==> src/rtl/hazard_ctrl_pkg.sv <==
// Shared encodings for the pipeline hazard controller: FSM states,
// EX operand forward-select codes and the write-back source code for loads.
package hazard_ctrl_pkg;

   typedef enum logic [1:0] {
      ST_RUN = 2'b00,
      ST_LDW = 2'b01,
      ST_MDU = 2'b10,
      ST_MEM = 2'b11
   } hz_state_e;

   localparam logic [1:0] FWD_RF  = 2'b00;
   localparam logic [1:0] FWD_MEM = 2'b01;
   localparam logic [1:0] FWD_WB  = 2'b10;

   localparam logic [1:0] WB_SEL_LOAD = 2'b11;

endpackage

==> src/rtl/hazard_ctrl_fwd_sel.sv <==
// Forwarding comparator for one EX source operand; MEM result wins over WB,
// and x0 is never forwarded.
module fwd_sel
   import hazard_ctrl_pkg::*;
#(
   parameter int AW = 5
) (
   input  logic [AW-1:0] rs_i,
   input  logic [AW-1:0] rd_m_i,
   input  logic          wb_en_m_i,
   input  logic [AW-1:0] rd_w_i,
   input  logic          wb_en_w_i,
   output logic [1:0]    sel_o
);

   always_comb begin
      sel_o = FWD_RF;
      if (wb_en_m_i && (rd_m_i != '0) && (rd_m_i == rs_i)) begin
         sel_o = FWD_MEM;
      end else if (wb_en_w_i && (rd_w_i != '0) && (rd_w_i == rs_i)) begin
         sel_o = FWD_WB;
      end
   end

endmodule

==> src/rtl/hazard_ctrl.sv <==
// Pipeline hazard controller: stage enables/bubbles for load-use, MDU and
// data-memory stalls plus branch flush, EX operand forwarding, stall counter.
module hazard_ctrl
   import hazard_ctrl_pkg::*;
#(
   parameter int AW         = 5,
   parameter int LOAD_STALL = 1,
   parameter int CNT_W      = 32
) (
   input  logic             clk,
   input  logic             rst,
   input  logic [1:0]       wb_sel_e,
   input  logic [AW-1:0]    rd_e,
   input  logic [AW-1:0]    rd_m,
   input  logic             wb_en_m,
   input  logic [AW-1:0]    rd_w,
   input  logic             wb_en_w,
   input  logic [AW-1:0]    rs1_d,
   input  logic [AW-1:0]    rs2_d,
   input  logic             rs1_need,
   input  logic             rs2_need,
   input  logic [AW-1:0]    rs1_e,
   input  logic [AW-1:0]    rs2_e,
   input  logic             taken,
   input  logic             mdu_start,
   input  logic             mdu_done,
   input  logic             dmem_req,
   input  logic             dmem_ready,
   output logic             if_en,
   output logic             de_en,
   output logic             ex_en,
   output logic             de_rst,
   output logic             ex_rst,
   output logic [1:0]       fwd_a,
   output logic [1:0]       fwd_b,
   output logic [CNT_W-1:0] stall_cycles
);

   localparam logic [1:0] LDW_INIT = 2'(LOAD_STALL - 1);

   hz_state_e        state_q, state_d, cur_st;
   logic [1:0]       cnt_q, cnt_d;
   logic [CNT_W-1:0] stall_q, stall_d;
   logic             hazard_ld, mem_wait, mdu_wait, run_dec;

   assign hazard_ld = (wb_sel_e == WB_SEL_LOAD) && (rd_e != '0) &&
                      (((rd_e == rs1_d) && rs1_need) || ((rd_e == rs2_d) && rs2_need));
   assign mem_wait  = dmem_req && !dmem_ready;
   assign mdu_wait  = mdu_start && !mdu_done;

   // While rst is high the outputs decode as RUN so an in-flight freeze is not visible
   assign cur_st = rst ? ST_RUN : state_q;

   always_comb begin
      state_d = cur_st;
      cnt_d   = cnt_q;
      if_en   = 1'b1;
      de_en   = 1'b1;
      ex_en   = 1'b1;
      de_rst  = 1'b0;
      ex_rst  = 1'b0;
      run_dec = 1'b0;
      unique case (cur_st)
         ST_RUN: run_dec = 1'b1;
         ST_LDW: begin
            if (taken) begin
               de_rst  = 1'b1;
               ex_rst  = 1'b1;
               state_d = ST_RUN;
            end else begin
               if_en  = 1'b0;
               de_en  = 1'b0;
               ex_rst = 1'b1;
               cnt_d  = cnt_q - 2'd1;
               if (cnt_q == 2'd1) state_d = ST_RUN;
            end
         end
         ST_MDU: begin
            if (mdu_done) begin
               run_dec = 1'b1;
            end else begin
               if_en = 1'b0;
               de_en = 1'b0;
               ex_en = 1'b0;
            end
         end
         ST_MEM: begin
            if (dmem_ready) begin
               run_dec = 1'b1;
            end else begin
               if_en = 1'b0;
               de_en = 1'b0;
               ex_en = 1'b0;
            end
         end
      endcase

      // Exit cycles of MDU/MEM share the RUN decode, so a pending taken is acted on here
      if (run_dec) begin
         state_d = ST_RUN;
         if (mem_wait) begin
            if_en   = 1'b0;
            de_en   = 1'b0;
            ex_en   = 1'b0;
            state_d = ST_MEM;
         end else if (mdu_wait) begin
            if_en   = 1'b0;
            de_en   = 1'b0;
            ex_en   = 1'b0;
            state_d = ST_MDU;
         end else if (taken) begin
            de_rst = 1'b1;
            ex_rst = 1'b1;
         end else if (hazard_ld) begin
            if_en  = 1'b0;
            de_en  = 1'b0;
            ex_rst = 1'b1;
            if (LOAD_STALL > 1) begin
               cnt_d   = LDW_INIT;
               state_d = ST_LDW;
            end
         end
      end
   end

   always_comb begin
      stall_d = stall_q;
      if (!if_en && (stall_q != '1)) stall_d = stall_q + {{(CNT_W-1){1'b0}}, 1'b1};
   end

   always_ff @(posedge clk) begin
      if (rst) begin
         state_q <= ST_RUN;
         cnt_q   <= 2'd0;
         stall_q <= '0;
      end else begin
         state_q <= state_d;
         cnt_q   <= cnt_d;
         stall_q <= stall_d;
      end
   end

   assign stall_cycles = stall_q;

   fwd_sel #(.AW(AW)) u_fwd_a (
      .rs_i      (rs1_e),
      .rd_m_i    (rd_m),
      .wb_en_m_i (wb_en_m),
      .rd_w_i    (rd_w),
      .wb_en_w_i (wb_en_w),
      .sel_o     (fwd_a)
   );

   fwd_sel #(.AW(AW)) u_fwd_b (
      .rs_i      (rs2_e),
      .rd_m_i    (rd_m),
      .wb_en_m_i (wb_en_m),
      .rd_w_i    (rd_w),
      .wb_en_w_i (wb_en_w),
      .sel_o     (fwd_b)
   );

endmodule

==> config.mk <==
export PLATFORM = ihp-sg13g2
export DESIGN_NAME = hazard_ctrl
export DESIGN_NICKNAME = d
export VERILOG_FILES = /design/src/rtl/hazard_ctrl_pkg.sv /design/src/rtl/hazard_ctrl_fwd_sel.sv /design/src/rtl/hazard_ctrl.sv
export SDC_FILE = /design/constraint.sdc
export NUM_CORES = 1
export LEC_CHECK = 0
export ABC_AREA = 1
export BUFFER_PORTS_ARGS = -buffer_cell sg13g2_buf_4
export CORE_ASPECT_RATIO = 1.75
export CORE_MARGIN = 20
export CORE_UTILIZATION = 54
export CTS_CLUSTER_DIAMETER = 40
export DETAILED_ROUTE_END_ITERATION = 16
export GPL_TIMING_DRIVEN = 0
export PLACE_DENSITY = 0.82
export SLEW_MARGIN = 25
export SYNTH_ARGS = -nofsm -noshare
export SYNTH_HDL_FRONTEND = slang
export SYNTH_HIERARCHICAL = 1
export SYNTH_SLANG_ARGS = --single-unit
==> constraint.sdc <==
create_clock -name clk -period 3.3 [get_ports clk]
set_input_delay 0.66 -clock clk [delete_from_list [all_inputs] [get_ports clk]]
set_output_delay 0.66 -clock clk [all_outputs]
set_load 0.005 [all_outputs]
* Word level (Yosys, flattened, before mapping) *
Index checks and enable logic that the tools add are counted.

cells by class
  reductions and logical operators = 22
  equal/unequal tests = 12
  multiplexer cells = 36
  bitwise operators = 1
  add/subtract/negate cells = 2

operator list
  kind                                                                count
  32-bit by 1-bit adder with 32-bit output, second input constant     1
  32-bit != test, second input constant                               1
  5-bit == test                                                       6
  1-bit 2-to-1 mux                                                    22
  2-bit 2-to-1 mux                                                    11
  5-bit nonzero test                                                  3
  1-bit logical AND                                                   13
  2-bit == test, second input constant                                3
  1-bit one-hot mux with 3 select lines                               2
  2-bit by 1-bit == test with 1-bit output, second input constant     2
  1-bit logical NOT                                                   3
  2-bit logical NOT                                                   1
  1-bit one-hot mux with 2 select lines                               1
  2-bit AND reduction                                                 1
  2-bit by 1-bit subtractor with 2-bit output, second input constant  1
  1-bit logical OR                                                    1
  1-bit NOT                                                           1

storage, ports and cells
  output and inout port bits = 41
  logic and storage cells = 76
  input port bits = 48
  bits in registers = 36

* Depth between registers and ports, before layout *
Gate-level depths: netlist of the first run.

  depth after elaboration = 11
  gate-level depth with buffers = 17
  mapped depth without buffers = 16

* Cells and area by module *
The synthesis of the first run kept the hierarchy.

modules (own cells, without submodules)
  module       cells an instance  sequential area each (µm²)  times used  area an instance (µm²)
  hazard_ctrl  322                1763.6                      1           4283.7
  fwd_sel      42                 0.0                         2           353.8

* Worst setup path after synthesis of the first run *
No wires, ideal clock.

  kind = register -> register
  start point = register stall_q[0], in the netlist stall_cycles[0]
  end point = register stall_q[14], in the netlist stall_cycles[14]
  setup time = 0.118 ns
  clock period less this slack = 2.356 ns
  required time = 3.182 ns
  buffers on the path = 2
  stages on the path, launching flop included = 18
  arrival time = 2.238 ns
  slack = 0.944 ns
  cell sequence = dfrbpq_1 nand2_2 nor3_2 nand4_1 nor3_2 nand4_1 nor3_2 nand4_1 nor3_2 nand4_1 nor3_2 nand4_1 buf_4 nand2_2 inv_4 buf_8 nor2_2 nor2_1

on the way
  cells in the longest elaborated chain, start to end = 2
  elaborated cells between the ends (all ways) = 3
  classes of those cells = 1 x add/sub; 1 x eq/ne; 1 x reduce/logical

RTL lines
  item                                                                                              RTL line            source
  start: declaration                                                                                hazard_ctrl.sv:43   logic [CNT_W-1:0] stall_q, stall_d;
  start signal: assignment                                                                          hazard_ctrl.sv:139  stall_q <= stall_d;
  parallel branches: the longest is 2 deep, another holds 32-bit by 1-bit adder with 32-bit output  -

Parallel ways; which one is timed is not known.
A chain may end at the register's enable or synchronous reset.

* Worst setup path after layout of the first run *
  start point = register stall_q[0], in the netlist stall_cycles[0]
  end point = register stall_q[1], in the netlist stall_cycles[1]

Same word-level chain as after synthesis.

==> summary.txt, run 1 <==
Placed design
  – Placed Cells: 540
  – Global placement routability congestion: 0.598
  – Number of port buffers: 88
  – HPWL Detailed: 10,300 um
  – Area after DPL: 6600 um^2

CTS
  – Worst-path clk slew: 0.04 ns
  – CTS max path bufs: 2
  – H-Tree Depth: 3
  – CTS tree: done
  – Clk sink count: 36
  – Root Buffer: buf_4
  – Num CTS Buffers: 9
  – Worst skew pair latency: 0.23 ns

Final layout
  – Fin cells: 556
  – Layout cell share with drive strength beyond 1: 0.241
  – Final instance area: 6780 um^2
  – Synthesis-to-layout area growth: 35.9%
  – Most frequent cells in the layout: buf_4 (99), nand2_1 (71), nor2_1 (59)
  – Nets: 602
  – Most common cell after layout, fill and taps aside: buf_4
  – Inserted Diodes: 0

Die
  – Core area: 8770 um^2
  – Die ar.: 18,800 um^2
  – Die Wd: 113 um
  – Number of tapcells: 0
  – Number of top-level pins: 89
  – Num rows: 32
  – Die Y: 167 um
  – Initial core utilization: 0.569

Setup path
  – Worst r2r src: stall_cycles[0]
  – Delay-heaviest family, CP: simple AND/OR/NAND/NOR gates
  – Worst Path Arrival: 3.14 ns
  – Worst Path Required: 3.41 ns
  – Highest cell delay on the worst timing path: 0.26 ns
  – Critical Path Start Type: flop
  – CP Capture Type: flop
  – Critical Path Stages: 19
  – Worst Setup Path Type: reg2reg
  – CP Cell Sequence: nand2_2 > nor3_2 > nand4_1 > buf_4 > nor3_2 > nand4_1 > nor3_2 > nand4_1 > nor3_2 > nand4_1 > nor3_2 > nand4_1 > buf_4 > nand2_2 > inv_4 > buf_8 > buf_1 > nor2_2 > nor2_1
  – Worst R2R Path Depth: 19
  – CP max stage cell: nand4_1
  – CP bufs+invs: 5
  – Critical path startpoint: stall_cycles[0]
  – CP Max Fanout: 8

GRT
  – First-pass GRT wire length: 19,400 um
  – Vias in the first global route: 2,961
  – Total track usage: 0.0936
  – Antenna violations before repair: 0
  – Largest net degree at the start of global routing: 9
  – Congestion Overflow GR: 0

Status
  – Status: completed

Run
  – Max-cap violations: 0

Timing
  – Slew Limit Fails: 0
  – Fmax: 330 MHz
  – Fin. Hold Viols: 0
  – Worst hold margin: 0.318 ns
  – Final worst path period share: 0.919
  – Final Critical Period: 3.03 ns
  – Max_slew headroom: 0.868
  – Final setup viols: 0
  – Setup Skew: 0.00556 ns
  – Pins over their fanout limit: 0
  – Tightest Pin Transition: 0.331 ns

Route
  – Final WL: 12,200 um
  – Top Layer Used: Metal4
  – Iter 0 DRT Violations: 186
  – First-pass iteration count of the detailed router: 4
  – Via count: 2,992
  – Metal3 WL: 4600 um
  – Metal4 routed WL: 832 um
  – Metal2 wire length: 6730 um
  – DR vias/cell: 5.38
  – WL per Instance: 21.9 um
  – DRT antenna net count: 0
  – Drt drc: 0

Logic synthesis
  – Synth Register Bits: 36
  – Synth area leader: dfrbpq_1
  – Register area share after synthesis: 0.353
  – Ys Warns: 5
  – Area contributors post-synth: dfrbpq_1 (35%), nand2_1 (10%), nor2_1 (8.6%), xnor2_1 (7.0%), nand3_1 (6.9%)
  – Post-Syn Instances: 406
  – Yosys cell types: 28
  – Syn avg cell area: 12.3 um^2
  – Post-Syn Area: 4990 um^2
  – Post-synth top area share: 0.353
  – Most used DFF post-synth: dfrbpq_1

Power and ir drop
  – Maximum vdd drop: 2160 uV
  – Pwr dens: 155 nW/um^2
  – Leak: 159 nW
  – Total power draw: 1.05 mW

Worst hold path
  – Hold wc startpoint: stall_cycles[2]
  – WHS Path Cells: 2
  – Hold/Removal Path Class: reg2reg
## synthesized netlist by cell type (4+ instances only)
cell type   n
nand2_2     5
nor3_2      6
a22oi_1     4
nor2_2     14
nor2_1     59
nand2_1    71
nor2b_1     7
nor4_1      4
dfrbpq_1   36
nand4_1    10
inv_1      50
xnor2_1    24
nor3_1      6
nand3_1    38
nand2b_1   11
xor2_1      4
buf_1       7
o21ai_1    12
a21oi_1    22
## per-stage QoR
stage | utilization | setup slack (ns) | setup TNS [ns]
after global routing | 0.774 | -0.0107 | -0.0157
after global placement | 0.744 | 0.477 | 0
after detailed placement | 0.753 | 0.188 | 0
after CTS | 0.770 | 0.167 | 0
after floorplan | - | 0.944 | 0
final | 0.774 | 0.269 | 0
## cell families (layout without fill, tap and decap cells)
logic type | count (synthesis) | count (layout) | synth area share
flip-flops | 36 | 36 | 0.353
buffers and inverters | 65 | 180 | 0.0829
other | 1 | 36 | 0.00145
AND/OR/NAND/NOR | 236 | 236 | 0.405
AO/OA/AOI/OAI | 40 | 40 | 0.0763
XOR/XNOR | 28 | 28 | 0.0814
## worst reg2reg max path, stage by stage, from the launching register on
cell and delay [ns]:
dfrbpq_1 0.25, nand2_2 0.11, nor3_2 0.16, nand4_1 0.14, buf_4 0.12, nor3_2 0.11, nand4_1 0.21, nor3_2 0.16
nand4_1 0.26, nor3_2 0.25, nand4_1 0.18, nor3_2 0.12, nand4_1 0.12, buf_4 0.13, nand2_2 0.10, inv_4 0.08
buf_8 0.09, buf_1 0.20, nor2_2 0.08, nor2_1 0.05
## flip-flops by register name, indices dropped and copies added (netlist names)
signal        flops
state_q           2
cnt_q             2
stall_cycles     32
## final timing paths
check	end	slack (ns)
hold reg to reg	stall_cycles[2]	0.32
setup / recovery	stall_cycles[1]	0.27
hold / removal	stall_cycles[2]	0.32
setup reg to reg	stall_cycles[1]	0.27
## repair_timing
item                                    in CTS  in global routing
setup buffers                                0                  3
hold buffers                                 0                  0
endpoints found under the setup margin       0                 10
resized for setup                            0                  0
## cell type report
| class | count | area [um^2] |
|---|---|---|
| Multi-Input combinational cell | 304 | 2810 |
| Fill cell | 438 | 1980 |
| Sequential cell | 36 | 1760 |
| Timing Repair Buffer | 102 | 1390 |
| Inverter | 53 | 298 |
| Tie cell | 36 | 261 |
| Clock buffer | 9 | 131 |
| Buffer | 12 | 116 |
| Clock inverter | 4 | 21.8 |
## report_power, final
group / switching, mW / internal (mW)
Sequential: 0.0181 / 0.620
Clock: 0.107 / 0.104
Combinational: 0.0982 / 0.103
Total: 0.223 / 0.826
## per-layer routing
metal,vias up,track usage
Metal2,1290,0.261
Metal4,0,0.00450
Metal5,-,0
Metal3,110,0.125
Metal1,1592,-
Power figures use the tool's default switching activity.
==> run 2: changes to the inputs <==
- MAX_ROUTING_LAYER: not set -> Metal4
==> run 2 against run 1 <==
Against the previous run: cell area stayed put; die area stayed put; power hardly changed; final cell count stayed put; worst hold slack hardly changed; count of clock-buffer cells in the layout stayed put; register-to-register slack hardly changed; clock skew hardly changed; largest cell class unchanged; core utilization stayed put; critical path depth stayed put; routed wire length hardly changed; sequential share of layout area stayed put.
==> summary.txt, run 2 (synthesized netlist as in run 1, its figures left out) <==
Timing
  – Final Critical Period: 3.03 ns (about the same)
  – Pins over their fanout limit: 0 (unchanged)
  – Final setup viols: 0 (unchanged)
  – Max_slew headroom: 0.869 (was 0.868)
  – Tightest Pin Transition: 0.328 ns (was 0.331 ns)
  – Setup Skew: 0.00572 ns (was 0.00556 ns)
  – Setup_tns: 0 ns (unchanged)
  – Fmax: 330 MHz (about the same)
  – Setup slack after layout: 0.266 ns (was 0.269 ns)
  – Fin. Hold Viols: 0 (unchanged)
  – Slew Limit Fails: 0 (unchanged)
  – Final worst path period share: 0.919 (about the same)

Final layout
  – Layout cell share with drive strength beyond 1: 0.241 (unchanged)
  – Nets: 602 (unchanged)
  – Inserted Diodes: 0 (unchanged)
  – Most frequent cells in the layout: buf_4 (99), nand2_1 (71), nor2_1 (59) (unchanged)
  – Largest register FFs: 32 (unchanged)
  – Final instance area: 6780 um^2 (unchanged)
  – Most common cell after layout, fill and taps aside: buf_4 (unchanged)
  – Synthesis-to-layout area growth: 35.9% (unchanged)

Setup path
  – CP bufs+invs: 5 (unchanged)
  – CP Capture Type: flop (unchanged)
  – Critical Path Start Type: flop (unchanged)
  – Worst r2r dst: stall_cycles[1] (unchanged)
  – Worst Path Required: 3.41 ns (about the same)
  – Reg2reg setup slack: 0.27 ns (about the same)
  – Worst Path Arrival: 3.15 ns (was 3.14 ns)
  – Delay-heaviest family, CP: simple AND/OR/NAND/NOR gates (unchanged)
  – Worst r2r src: stall_cycles[0] (unchanged)
  – Worst R2R Path Depth: 19 (unchanged)
  – CP max stage cell: dfrbpq_1 (was nand4_1)
  – Worst Setup Path Type: reg2reg (unchanged)
  – CP Max Fanout: 8 (unchanged)
  – Highest cell delay on the worst timing path: 0.25 ns (was 0.26 ns)
  – CP Cell Sequence: nand2_2 > nor3_2 > nand4_1 > buf_4 > nor3_2 > nand4_1 > nor3_2 > nand4_1 > nor3_2 > nand4_1 > nor3_2 > nand4_1 > buf_4 > nand2_2 > inv_4 > buf_8 > buf_1 > nor2_2 > nor2_1 (unchanged)

Route
  – DRT antenna net count: 0 (unchanged)
  – Top Layer Used: Metal4 (unchanged)
  – Via count: 2,942 (was 2,992)
  – First-pass iteration count of the detailed router: 4 (unchanged)
  – Metal3 WL: 4550 um (was 4600 um)
  – WL per Instance: 21.9 um (about the same)
  – Metal4 routed WL: 871 um (was 832 um)
  – DR vias/cell: 5.29 (was 5.38)
  – Final WL: 12,200 um (about the same)
  – Metal2 wire length: 6740 um (was 6730 um)
  – Drt drc: 0 (unchanged)
  – Iter 0 DRT Violations: 180 (was 186)

Placed design
  – HPWL Detailed: 10,300 um (unchanged)
  – Area after DPL: 6600 um^2 (unchanged)
  – Number of port buffers: 88 (unchanged)
  – Global placement routability congestion: 0.750 (was 0.598)
  – Place WS: 0.188 ns (unchanged)

Die
  – Die Wd: 113 um (unchanged)
  – Num rows: 32 (unchanged)
  – Die Y: 167 um (unchanged)
  – Number of top-level pins: 89 (unchanged)
  – Number of tapcells: 0 (unchanged)
  – Die ar.: 18,800 um^2 (unchanged)
  – Core area: 8770 um^2 (unchanged)
  – Initial core utilization: 0.569 (unchanged)

GRT
  – First-pass GRT wire length: 19,500 um (was 19,400 um)
  – Congestion Overflow GR: 0 (unchanged)
  – Total track usage: 0.130 (was 0.0936)
  – Largest net degree at the start of global routing: 9 (unchanged)
  – Vias in the first global route: 2,985 (was 2,961)
  – Antenna violations before repair: 0 (unchanged)

Run
  – Max-cap violations: 0 (unchanged)

CTS
  – CTS tree: done (unchanged)
  – Post-CTS setup buffers: 0 (unchanged)
  – CTS max path bufs: 2 (unchanged)
  – Worst skew pair latency: 0.23 ns (about the same)
  – Post-CTS sizing: 0 (unchanged)
  – Clk sink count: 36 (unchanged)
  – H-Tree Depth: 3 (unchanged)
  – Root Buffer: buf_4 (unchanged)
  – Worst-path clk slew: 0.04 ns (about the same)
  – Num CTS Buffers: 9 (unchanged)
  – CTS Hold Bufs: 0 (unchanged)

Worst hold path
  – Hold wc startpoint: stall_cycles[2] (unchanged)
  – Hold Path Sink: stall_cycles[2] (unchanged)
  – WHS Path Cells: 2 (unchanged)
  – Hold/Removal Path Class: reg2reg (unchanged)

Power and ir drop
  – Maximum vdd drop: 2160 uV (about the same)
  – Leak: 159 nW (unchanged)
  – Pwr dens: 155 nW/um^2 (about the same)

Status
  – Status: completed (unchanged)
[run 2: layout make-up]
| cell class | instances | area, um^2 |
|---|---|---|
| multi-input cells | 304 | 2810 |
| fillers | 438 | 1980 |
| flip-flops and latches | 36 | 1760 |
| repair buffers | 102 | 1390 |
| inverters | 53 | 298 |
| tie cells | 36 | 261 |
| clock buffers | 9 | 131 |
| plain buffers | 12 | 116 |
| clock inverters | 4 | 21.8 |
[run 2: per-stage QoR]
| stage | hold WS [ns] | std cells | total power [mW] | utilization |
|---|---|---|---|---|
| after floorplan | 0.279 | 441 | 0.742 | - |
| after global placement | 0.297 | 529 | 0.836 | 0.744 |
| after detailed placement | 0.306 | 540 | 0.846 | 0.753 |
| after CTS | 0.320 | 553 | 1.05 | 0.770 |
| after global routing | 0.342 | 556 | 1.10 | 0.774 |
| final | 0.318 | 556 | 1.05 | 0.774 |
[run 2: tightest hold or removal path: cells and delay by family (launching register included)]
family	cells	cell delay, ns
flip-flops	1	0.20
AND/OR/NAND/NOR	2	0.09
[run 2: metal layers]
layer | up-vias | track usage
Metal5 | - | -
Metal4 | 0 | 0.00450
Metal3 | 114 | 0.125
Metal2 | 1238 | 0.260
Metal1 | 1590 | -
[run 2: worst max path at each step]
stage | start | end | slack (ns) | depth (start not counted)
CTS | stall_cycles[0] | stall_cycles[3] | 0.17 | 18
detailed placement | stall_cycles[0] | stall_cycles[4] | 0.19 | 18
floorplan | stall_cycles[0] | stall_cycles[14] | 0.94 | 17
global route | stall_cycles[0] | stall_cycles[0] | -0.01 | 19
global placement | stall_cycles[0] | stall_cycles[20] | 0.48 | 17
finish | stall_cycles[0] | stall_cycles[1] | 0.27 | 19
[run 2: power by group]
| part | internal [mW] | switching [mW] | total (mW) |
|---|---|---|---|
| clock | 0.104 | 0.106 | 0.209 |
| sequential | 0.620 | 0.0181 | 0.638 |
| combinational | 0.103 | 0.0985 | 0.202 |
| total | 0.826 | 0.222 | 1.05 |
==> run 3: changes to the inputs <==
- CORE_UTILIZATION: 54 -> 30
- PLACE_DENSITY: 0.82 -> not set
==> run 3 against run 2 <==
Against the previous run: non-clock buffer count is 4 higher; combinational power hardly changed; critical path depth stayed put; first-iteration DRC count is 6.1% lower; clock power is 58% higher; worst setup slack better by 0.0038 ns; global-route usage is 4.2 points lower.
==> summary.txt, run 3 (synthesized netlist as in run 1, its figures left out) <==
Status
  – Status: completed (unchanged)

Timing
  – Tightest Pin Transition: 0.371 ns (was 0.328 ns)
  – Worst hold margin: 0.306 ns (was 0.318 ns)
  – RSZ-0062 raised after global routing: no
  – Slew Limit Fails: 0 (unchanged)
  – Setup slack after layout: 0.270 ns (was 0.266 ns)
  – Max_slew headroom: 0.852 (was 0.869)
  – Final setup viols: 0 (unchanged)
  – Fmax: 330 MHz (about the same)
  – Pins over their fanout limit: 0 (unchanged)
  – Final Critical Period: 3.03 ns (about the same)
  – Final worst path period share: 0.918 (was 0.919)
  – Setup Skew: 0.00244 ns (was 0.00572 ns)
  – Setup_tns: 0 ns (unchanged)
  – Fin. Hold Viols: 0 (unchanged)

Setup path
  – CP bufs+invs: 5 (unchanged)
  – Worst setup endpoint: stall_cycles[16] (was stall_cycles[1])
  – Worst r2r dst: stall_cycles[16] (was stall_cycles[1])
  – CP max stage cell: dfrbpq_1 (unchanged)
  – Worst Path Required: 3.36 ns (was 3.41 ns)
  – Highest cell delay on the worst timing path: 0.24 ns (was 0.25 ns)
  – Worst Setup Path Type: reg2reg (unchanged)
  – Delay-heaviest family, CP: simple AND/OR/NAND/NOR gates (unchanged)
  – CP Capture Type: flop (unchanged)
  – Critical path startpoint: stall_cycles[0] (unchanged)
  – Critical Path Stages: 19 (unchanged)
  – CP Max Fanout: 8 (unchanged)
  – Worst Path Arrival: 3.09 ns (was 3.15 ns)
  – Worst r2r src: stall_cycles[0] (unchanged)
  – CP Cell Sequence: nand2_2 > nor3_2 > nand4_1 > buf_2 > nor3_2 > nand4_1 > nor3_2 > nand4_1 > nor3_2 > nand4_1 > nor3_2 > nand4_1 > buf_4 > nand2_2 > inv_4 > buf_8 > buf_1 > nor2_2 > nor2_1 (was nand2_2 > nor3_2 > nand4_1 > buf_4 > nor3_2 > nand4_1 > nor3_2 > nand4_1 > nor3_2 > nand4_1 > nor3_2 > nand4_1 > buf_4 > nand2_2 > inv_4 > buf_8 > buf_1 > nor2_2 > nor2_1)
  – Critical Path Start Type: flop (unchanged)
  – Reg2reg setup slack: 0.27 ns (about the same)
  – Worst R2R Path Depth: 19 (unchanged)

Die
  – Core area: 16,100 um^2 (was 8770 um^2)
  – Die Wd: 138 um (was 113 um)
  – Number of top-level pins: 89 (unchanged)
  – Num rows: 44 (was 32)
  – Die ar.: 29,000 um^2 (was 18,800 um^2)
  – Initial core utilization: 0.310 (was 0.569)
  – Number of tapcells: 0 (unchanged)
  – Die Y: 211 um (was 167 um)

Route
  – First-pass iteration count of the detailed router: 4 (unchanged)
  – DRT antenna net count: 0 (unchanged)
  – Drt drc: 0 (unchanged)
  – Via count: 2,949 (was 2,942)
  – DR vias/cell: 5.27 (was 5.29)
  – Final WL: 12,800 um (was 12,200 um)
  – WL per Instance: 22.8 um (was 21.9 um)
  – Iter 0 DRT Violations: 169 (was 180)

Worst hold path
  – Hold/Removal Path Class: reg2reg (unchanged)

Placed design
  – Place WS: 0.0864 ns (was 0.188 ns)
  – Placed Cells: 540 (unchanged)
  – HPWL Detailed: 10,900 um (was 10,300 um)
  – Area after DPL: 6600 um^2 (unchanged)
  – Number of port buffers: 88 (unchanged)
  – Global placement routability congestion: 0.725 (was 0.750)

Final layout
  – # fillers: 1,040 (was 438)
  – Nets: 606 (was 602)
  – Largest register FFs: 32 (unchanged)
  – Inserted Diodes: 0 (unchanged)
  – Final instance area: 6890 um^2 (was 6780 um^2)
  – Synthesis-to-layout area growth: 38.0% (was 35.9%)
  – Final Util: 0.427 (was 0.774)
  – Layout cell share with drive strength beyond 1: 0.239 (was 0.241)
  – Most frequent cells in the layout: buf_4 (89), nand2_1 (71), nor2_1 (59) (was buf_4 (99), nand2_1 (71), nor2_1 (59))
  – Most common cell after layout, fill and taps aside: buf_4 (unchanged)
  – Fin cells: 560 (was 556)

CTS
  – Clk sink count: 36 (unchanged)
  – CTS max path bufs: 2 (unchanged)
  – H-Tree Depth: 3 (unchanged)
  – Worst-path clk slew: 0.03 ns (was 0.04 ns)
  – CTS tree: done (unchanged)
  – Post-CTS sizing: 0 (unchanged)
  – Num CTS Buffers: 9 (unchanged)
  – Root Buffer: buf_8 (was buf_4)
  – Worst skew pair latency: 0.18 ns (was 0.23 ns)

Run
  – Max-cap violations: 0 (unchanged)

Power and ir drop
  – Maximum vdd drop: 1790 uV (was 2160 uV)
  – Leak: 609 nW (was 159 nW)
  – Pwr dens: 170 nW/um^2 (was 155 nW/um^2)
  – Total power draw: 1.17 mW (was 1.05 mW)

GRT
  – First-pass GRT wire length: 19,700 um (was 19,500 um)
  – Vias in the first global route: 2,850 (was 2,985)
  – Congestion Overflow GR: 0 (unchanged)
  – Total track usage: 0.0872 (was 0.130)
  – Antenna violations before repair: 0 (unchanged)
  – Largest net degree at the start of global routing: 9 (unchanged)
-- run 3: cell count changes in the layout (fill, tap and decap cells not counted) --
cell and delta:
buf_2 +1, buf_8 +9, buf_4 -10, buf_1 +4
-- run 3: area by class of cell --
class                           instances  area, um^2  share of cell area
Clock inverter                          4        21.8             0.00316
Clock buffer                            9         212              0.0308
Inverter                               53         298              0.0432
Buffer                                 12         116              0.0169
Timing Repair Buffer                  106        1410               0.205
Tie cell                               36         261              0.0379
Sequential cell                        36        1760               0.256
Multi-Input combinational cell        304        2810               0.407
-- run 3: worst register-to-register path, delay by kind of cell (launching register included) --
kind	cells	stage delay, ns
simple gates	14	2.05
buf+inv	5	0.62
flops	1	0.24
-- run 3: repair_timing --
| action | CTS | global route |
|---|---|---|
| setup buffers | 0 | 7 |
| endpoints found under the setup margin | 0 | 23 |
| hold buffers | 0 | 0 |
-- run 3: worst min-delay path by stage --
| stage | start | to | slack, ns | depth (start not counted) |
|---|---|---|---|---|
| after floorplan | stall_cycles[17] | stall_cycles[17] | 0.28 | 2 |
| after global placement | stall_cycles[17] | stall_cycles[17] | 0.29 | 2 |
| after detailed placement | stall_cycles[17] | stall_cycles[17] | 0.30 | 2 |
| after CTS | stall_cycles[17] | stall_cycles[17] | 0.31 | 2 |
| after global routing | stall_cycles[17] | stall_cycles[17] | 0.31 | 2 |
| final | stall_cycles[17] | stall_cycles[17] | 0.31 | 2 |
-- run 3: report_power, final --
part           total [mW]  internal, mW  switching, mW
clock               0.331         0.203          0.127
combinational       0.203         0.103         0.0993
sequential          0.640         0.622         0.0184
total                1.17         0.928          0.244
-- run 3: layer usage --
| metal | vias to the layer above | share of wire | track usage | wire (um) |
|---|---|---|---|---|
| Metal1 | 1606 | - | - | - |
| Metal2 | 1289 | 0.60 | 0.184 | 7650 |
| Metal3 | 54 | 0.37 | 0.0798 | 4780 |
| Metal4 | 0 | 0.025 | 0 | 322 |
| Metal5 | - | 0 | - | 0 |
